<file path="config.mk">
export PLATFORM = ihp-sg13g2
export DESIGN_NAME = axis_upsizer_flat
export DESIGN_NICKNAME = d
export VERILOG_FILES = /design/src/rtl/axis_pkg.sv /design/src/rtl/axis_upsizer_if.sv /design/src/rtl/axis_upsizer.sv /design/src/flat_wrapper.sv
export SDC_FILE = /design/constraint.sdc
export NUM_CORES = 1
export LEC_CHECK = 0
export ABC_AREA = 1
export BUFFER_PORTS_ARGS = -buffer_cell sg13g2_buf_2
export CAP_MARGIN = 5
export CORE_MARGIN = 35
export CORE_UTILIZATION = 36
export CTS_CLUSTER_DIAMETER = 30
export DETAILED_ROUTE_END_ITERATION = 10
export PLACE_DENSITY = 0.58
export SETUP_SLACK_MARGIN = 0.3
export SLEW_MARGIN = 20
export SYNTH_ARGS = -nofsm -noshare
export SYNTH_HDL_FRONTEND = slang
export SYNTH_SLANG_ARGS = --single-unit
</file>
<file path="constraint.sdc">
create_clock -name aclk -period 1.6 [get_ports aclk]
set_input_delay 0.48 -clock aclk [delete_from_list [all_inputs] [get_ports aclk]]
set_output_delay 0.48 -clock aclk [all_outputs]
set_load 0.01 [all_outputs]
</file>
<file path="src/rtl/axis_pkg.sv">
// Shared constants and helpers for the AXI-Stream width converters.
package axis_pkg;

    localparam int PKT_CNT_W = 16;

    // Lane index width; a single-lane converter still gets a 1-bit index.
    function automatic int lane_idx_w(input int ratio);
        int w;
        w = $clog2(ratio);
        return (w < 1) ? 1 : w;
    endfunction

endpackage

</file>
<file path="src/rtl/axis_upsizer_if.sv">
// Narrow input stream plus wide packed output stream of the upsizer.
// The slave modport is the converter's view; master is the surrounding logic.
interface axis_upsizer_if #(
    parameter int DATA_WIDTH = 8,
    parameter int RATIO      = 4
);
    localparam int OUT_WIDTH = DATA_WIDTH * RATIO;

    logic [DATA_WIDTH-1:0] s_axis_tdata;
    logic                  s_axis_tvalid;
    logic                  s_axis_tlast;
    logic                  s_axis_tready;

    logic [OUT_WIDTH-1:0]  m_axis_tdata;
    logic [RATIO-1:0]      m_axis_tkeep;
    logic                  m_axis_tlast;
    logic                  m_axis_tvalid;
    logic                  m_axis_tready;

    modport slave (
        input  s_axis_tdata, s_axis_tvalid, s_axis_tlast,
        output s_axis_tready,
        output m_axis_tdata, m_axis_tkeep, m_axis_tlast, m_axis_tvalid,
        input  m_axis_tready
    );

    modport master (
        output s_axis_tdata, s_axis_tvalid, s_axis_tlast,
        input  s_axis_tready,
        input  m_axis_tdata, m_axis_tkeep, m_axis_tlast, m_axis_tvalid,
        output m_axis_tready
    );

endinterface

</file>
<file path="src/rtl/axis_upsizer.sv">
// Packs RATIO narrow beats little-endian into one wide word; tlast flushes a partial word.
// Latency: output valid 1 cycle after the completing input beat; full input throughput.
// Backpressure: input stalls only while a held output word is not being accepted.
module axis_upsizer
    import axis_pkg::*;
#(
    parameter int DATA_WIDTH = 8,
    parameter int RATIO      = 4
) (
    input  logic                 aclk,
    input  logic                 areset,
    axis_upsizer_if.slave        bus,
    output logic [PKT_CNT_W-1:0] pkt_count
);

    localparam int                OUT_WIDTH = DATA_WIDTH * RATIO;
    localparam int                LANE_W    = lane_idx_w(RATIO);
    localparam logic [LANE_W-1:0] LAST_LANE = LANE_W'(RATIO - 1);

    logic [LANE_W-1:0]    idx_q,  idx_d;
    logic [OUT_WIDTH-1:0] data_q, data_d;
    logic [RATIO-1:0]     keep_q, keep_d;
    logic                 last_q, last_d;
    logic                 vld_q,  vld_d;
    logic [PKT_CNT_W-1:0] cnt_q,  cnt_d;

    logic s_rdy;
    logic in_acc;
    logic out_acc;
    logic word_done;

    // Input may load whenever the output register is empty or draining this cycle.
    assign s_rdy     = !areset && (!vld_q || bus.m_axis_tready);
    assign in_acc    = bus.s_axis_tvalid && s_rdy;
    assign out_acc   = vld_q && bus.m_axis_tready;
    assign word_done = in_acc && ((idx_q == LAST_LANE) || bus.s_axis_tlast);

    always_comb begin
        idx_d  = idx_q;
        data_d = data_q;
        keep_d = keep_q;
        last_d = last_q;
        vld_d  = vld_q;
        cnt_d  = cnt_q;

        if (out_acc) begin
            vld_d = 1'b0;
            if (last_q) begin
                cnt_d = cnt_q + 1'b1;
            end
        end

        if (in_acc) begin
            // Lane 0 starts a new word, so stale lanes from the previous word are wiped.
            if (idx_q == '0) begin
                data_d = '0;
                keep_d = '0;
            end
            data_d[int'(idx_q)*DATA_WIDTH +: DATA_WIDTH] = bus.s_axis_tdata;
            keep_d[idx_q] = 1'b1;
            if (word_done) begin
                vld_d  = 1'b1;
                last_d = bus.s_axis_tlast;
                idx_d  = '0;
            end else begin
                idx_d  = idx_q + 1'b1;
            end
        end
    end

    always_ff @(posedge aclk) begin
        if (areset) begin
            idx_q  <= '0;
            data_q <= '0;
            keep_q <= '0;
            last_q <= 1'b0;
            vld_q  <= 1'b0;
            cnt_q  <= '0;
        end else begin
            idx_q  <= idx_d;
            data_q <= data_d;
            keep_q <= keep_d;
            last_q <= last_d;
            vld_q  <= vld_d;
            cnt_q  <= cnt_d;
        end
    end

    assign bus.s_axis_tready = s_rdy;
    assign bus.m_axis_tdata  = data_q;
    assign bus.m_axis_tkeep  = keep_q;
    assign bus.m_axis_tlast  = last_q;
    assign bus.m_axis_tvalid = vld_q;
    assign pkt_count         = cnt_q;

endmodule

</file>
<file path="src/flat_wrapper.sv">
// flat-port wrapper written by rule: the top's interface ports become plain ports
module axis_upsizer_flat import axis_pkg::*;
#(
    parameter int DATA_WIDTH = 8,
    parameter int RATIO      = 4
)
  (aclk, areset, pkt_count, bus_s_axis_tdata, bus_s_axis_tvalid, bus_s_axis_tlast, bus_s_axis_tready, bus_m_axis_tdata, bus_m_axis_tkeep, bus_m_axis_tlast, bus_m_axis_tvalid, bus_m_axis_tready);
  axis_upsizer_if #(.DATA_WIDTH(DATA_WIDTH), .RATIO(RATIO)) bus_i ();
  input  logic aclk;
  input  logic areset;
  output logic [PKT_CNT_W-1:0] pkt_count;
  input wire logic [$bits(bus_i.s_axis_tdata)-1:0] bus_s_axis_tdata;
  input wire logic [$bits(bus_i.s_axis_tvalid)-1:0] bus_s_axis_tvalid;
  input wire logic [$bits(bus_i.s_axis_tlast)-1:0] bus_s_axis_tlast;
  output wire logic [$bits(bus_i.s_axis_tready)-1:0] bus_s_axis_tready;
  output wire logic [$bits(bus_i.m_axis_tdata)-1:0] bus_m_axis_tdata;
  output wire logic [$bits(bus_i.m_axis_tkeep)-1:0] bus_m_axis_tkeep;
  output wire logic [$bits(bus_i.m_axis_tlast)-1:0] bus_m_axis_tlast;
  output wire logic [$bits(bus_i.m_axis_tvalid)-1:0] bus_m_axis_tvalid;
  input wire logic [$bits(bus_i.m_axis_tready)-1:0] bus_m_axis_tready;
  assign bus_i.s_axis_tdata = bus_s_axis_tdata;
  assign bus_i.s_axis_tvalid = bus_s_axis_tvalid;
  assign bus_i.s_axis_tlast = bus_s_axis_tlast;
  assign bus_s_axis_tready = bus_i.s_axis_tready;
  assign bus_m_axis_tdata = bus_i.m_axis_tdata;
  assign bus_m_axis_tkeep = bus_i.m_axis_tkeep;
  assign bus_m_axis_tlast = bus_i.m_axis_tlast;
  assign bus_m_axis_tvalid = bus_i.m_axis_tvalid;
  assign bus_i.m_axis_tready = bus_m_axis_tready;
  axis_upsizer #(.DATA_WIDTH(DATA_WIDTH), .RATIO(RATIO)) u_core (.aclk(aclk), .areset(areset), .bus(bus_i), .pkt_count(pkt_count));
endmodule
</file>
After elaboration in Yosys (flattened, before gate mapping):

Cells that the tools add are included.

* register bits: 56
* output and inout bits: 55
* logic and storage cells: 38

* add/sub/neg operators: 3
* order comparisons: 2
* equal/unequal tests: 1
* shift operators: 2
* multiplexer cells: 11
* bitwise operators: 1
* reduce and logical (&&, ||, !) cells: 12

Operator list (number)
* two-way mux 32 bit: 2
* negator 5 -> 33 bit: 1
* variable shift 8 x 33 -> 32 bit (first input constant): 1
* indexed part select 8 x 33 -> 32 bit: 1
* bitwise mux 32 bit: 1
* adder 16 x 1 -> 16 bit (second input constant): 1
* two-way mux 4 bit: 2
* logical AND 1 bit: 5
* two-way mux 1 bit: 4
* OR 4 bit: 1
* AND reduction 2 bit: 2
* < comparator 2 x 3 -> 1 bit (second input constant): 1
* adder 2 x 1 -> 2 bit (second input constant): 1
* demux 1 bit (select 2 bit): 1
* == test 2 bit (second input constant): 1
* greater-or-equal comparator 2 x 1 -> 1 bit (second input constant): 1
* zero test 1 bit: 2
* zero test 2 bit: 1
* logical OR 1 bit: 2
* two-way mux 2 bit: 1

Logic depth before layout (Yosys ltp):

* depth in word-level cells: 7
* mapped depth: 10
* mapped depth without buffers: 10

Worst setup path before layout:

Ideal clock, no wire load.

* kind: in2reg
* from: input port bus_m_axis_tready
* to: register u_core.cnt_q[15] (netlist: u_core.pkt_count[15])
* arrival time: 1.377 ns
* data required time: 1.480 ns
* slack: 0.103 ns
* stages on the path: 9
* cells stage by stage: inv_8 > nor2_2 > nand4_1 > nor3_2 > nand3_1 > nor3_2 > nand3_1 > nand2b_2 > nor2b_2

* word-level cells in the longest chain between the ends: 2

RTL lines
* start, declared: RTL line flat_wrapper.sv:20 `input wire logic [$bits(bus_i.m_axis_tready)-1:0] bus_m_axis_tready;`
* logical AND 1 bit: RTL line axis_upsizer.sv:35 `assign out_acc = vld_q && bus.m_axis_tready;`
* AND reduction 2 bit (no line)
* end signal, assigned: RTL line axis_upsizer.sv:85 `cnt_q <= cnt_d;`
* end, declared: RTL line axis_upsizer.sv:25 `logic [PKT_CNT_W-1:0] cnt_q, cnt_d;`

Every way passes these cells.
A chain may end at the register's enable or synchronous reset.

Final worst setup path:

Same ends and word-level chain as after synthesis.

==> qor.yml <==
floorplan:
  die_x_um: 180
  io-pin-count: 68
  dieArea_um2: 32300
  core-area_um2: 11600
  taps: 0
  start_util_pct: 37.4
  rows: 28
  die_y_um: 180
logic_synthesis:
  synth_most_common_cell: "dfrbpq_1"
  synth_cell_types: 22
  synth_area_leader_cell: "dfrbpq_1"
  yosysSeqAreaShare_pct: 63.3
  netlist.area_leader.share_pct: 63.3
  ys_warn_count: 1
  synth_cells: 248
  synth_area_leaders: "dfrbpq_1 63%, nor2_1 8.0%, a22oi_1 6.0%"
  avgSynthCellArea_um2: 17.5
  synth-seq-cells: 56
  mappedNetlistArea_um2: 4340
  synth_common_cells: "56 x dfrbpq_1, 48 x nor2_1, 33 x inv_1, 24 x a22oi_1, 17 x nor3_1"
  synth-main-ff-cell: "dfrbpq_1"
placement:
  gp_congestion: 0.512
  portBuffers: 67
  dp_hpwl_mm: 8.14
  placed_cells: 382
detailed_routing:
  vias: 2020
  metal4RoutedLength_um: 121
  routed_via_density: 5.09
  route.detailed.drc: 0
  drt_wl_total_mm: 9.99
  drt-metal2-wl_mm: 5.67
  first_pass_iters: 4
  metal3_wirelength_mm: 4.21
  wl_per_cell_um: 25.2
  drt_iter0_markers: 69
  ant_nets: 0
  top_layer: "Metal4"
timing:
  slew_viol_final: 0
  fin_crit_sh_pct: 80.5
  clock-skew-final_ns: 0.00356
  max_freq_mhz: 777
  rsz0062_at_grt: "yes"
  hold_viol: 0
  fin_setup_tns_ns: 0
  finalSetupViolations: 0
  relSlewSlack_pct: 92.3
  worst_pin_slew_ns: 0.192
  whs_ns: 0.291
  drv_fanout: 0
  min_period_ns: 1.29
cts:
  cts_root_buf: "buf_4"
  cts_num_sinks: 56
  cts_tree: "done"
  cts.htree.levels: 3
  cts_buffers: 9
  postCtsHoldBufs: 0
  clk_path_buf_depth: 2
  clk_latency_ns: 0.23
  clk_pin_slew_ns: 0.05
power:
  vdd_drop_max_mv: 6.85
  p_leak_nw: 381
  powerDensity_nw_per_um2: 449
  power_mw: 2.56
grt:
  antenna_found_initial: 0
  overflow: 0
  grtUsageTotal_pct: 4.05
  grt_pass1_wl_mm: 14.0
  grt_pass1_vias: 2051
  grt_max_degree: 9
worst_setup_path:
  critPathMaxFanout: 3
  r2r_end: "u_core.pkt_count[14]"
  r2r-start: "u_core.pkt_count[1]"
  worstSetupPathType: "in2reg"
  rrSetupSlack_ns: 0.32
  reg2reg_depth: 9
  startpoint: "bus_m_axis_tready"
  cp_data_arrival_time_ns: 1.40
  crit_path_start_kind: "primary input"
  end_kind: "flip-flop"
  required_ns: 1.72
worst_hold_path:
  hold_path.class: "reg2reg"
  hold_depth: 2
  whs_endpoint: "u_core.bus.m_axis_tdata[3]"
  hp-start: "u_core.bus.m_axis_tdata[3]"
final_layout:
  n_antenna_cell: 0
  fin_nets: 412
  fill_cells: 732
  drive_gt1_share_pct: 27.2
  area_growth_pct: 31.5
  stdcell_count: 397
run_status:
  status: "completed"
flow_run:
  drv_cap: 0
## timing repair
item,CTS,global route
resized for setup,1,15
endpoints found under the setup margin,2,14
pin swaps,0,7
setup buffers,0,6
endpoints found under the hold margin,0,0
## worst max-delay path: stages
cell      delay [ns]
buf_16          0.05
inv_8           0.02
nor2_2          0.07
nand4_1         0.17
nor3_2          0.11
nand3_1         0.12
nor3_2          0.10
nand3_1         0.13
nand2b_2        0.05
nor2b_2         0.10
## metal layers
layer   global-route usage [%]  vias to the layer above
Metal1                       -                     1110
Metal2                    10.3                      885
Metal3                    6.34                       25
Metal4                       0                        0
Metal5                       0                        -
## worst max-delay path by stage
stage | endpoint | cells after the start | slack, ns
after floorplan | u_core.pkt_count[15] | 9 | 0.12
after global placement | u_core.pkt_count[15] | 10 | 0.1
after detailed placement | u_core.pkt_count[15] | 10 | 0.05
after CTS | u_core.pkt_count[15] | 9 | 0.30
after global routing | u_core.pkt_count[15] | 10 | 0.23
final | u_core.pkt_count[15] | 10 | 0.31
## through the flow
stage               cell area (um2)  setup slack (ns)  util, %
floorplan                      4750             0.120        -
global placement               5450            0.0972     47.0
detailed placement             5450            0.0475     47.0
CTS                            5580             0.300     48.2
global route                   5700             0.230     49.2
finish                         5700             0.313     49.2
## cell type report
type                       instances  area [um2]  share of cell area, %
clock buffer                       9         131                   2.29
inverter                          35         207                   3.63
multi-input combinational        148        1370                   24.0
sequential                        56        2750                   48.3
tie                               56         406                   7.13
timing repair buffer              93         838                   14.7
## cell families after synthesis
family / share of synthesized area [%]
AO/OA/AOI/OAI: 11.4
buffers and inverters: 6.11
flip-flops: 63.3
other: 0.167
AND/OR/NAND/NOR: 19.0
## registers in the layout (all words and copies together), names as in the netlist
register and count:
u_core.bus.m_axis_tlast 1, u_core.bus.m_axis_tdata 32, u_core.pkt_count 16, u_core.idx_q 2, u_core.bus.m_axis_tkeep 4, u_core.bus.m_axis_tvalid 1
## placed cells by master (no fill, tap or decap), types with 5 or more instances in the layout
cell / Yosys / layout
buf_2: 1 / 69
tiehi: 1 / 56
dfrbpq_1: 56 / 51
nor2_1: 48 / 44
inv_1: 33 / 32
a22oi_1: 24 / 24
buf_1: 7 / 23
a21oi_1: 14 / 14
nor3_1: 17 / 14
nand2_1: 14 / 12
o21ai_1: 12 / 12
buf_4: 0 / 9
nand2_2: 4 / 6
nor2_2: 2 / 6
nor3_2: 3 / 6
dfrbpq_2: 0 / 5
## where the power goes
part	switching, mW	internal, mW
logic	0.0879	0.0450
clock network	0.287	0.208
registers	0.00917	1.92
Power figures use the tool's default switching activity.
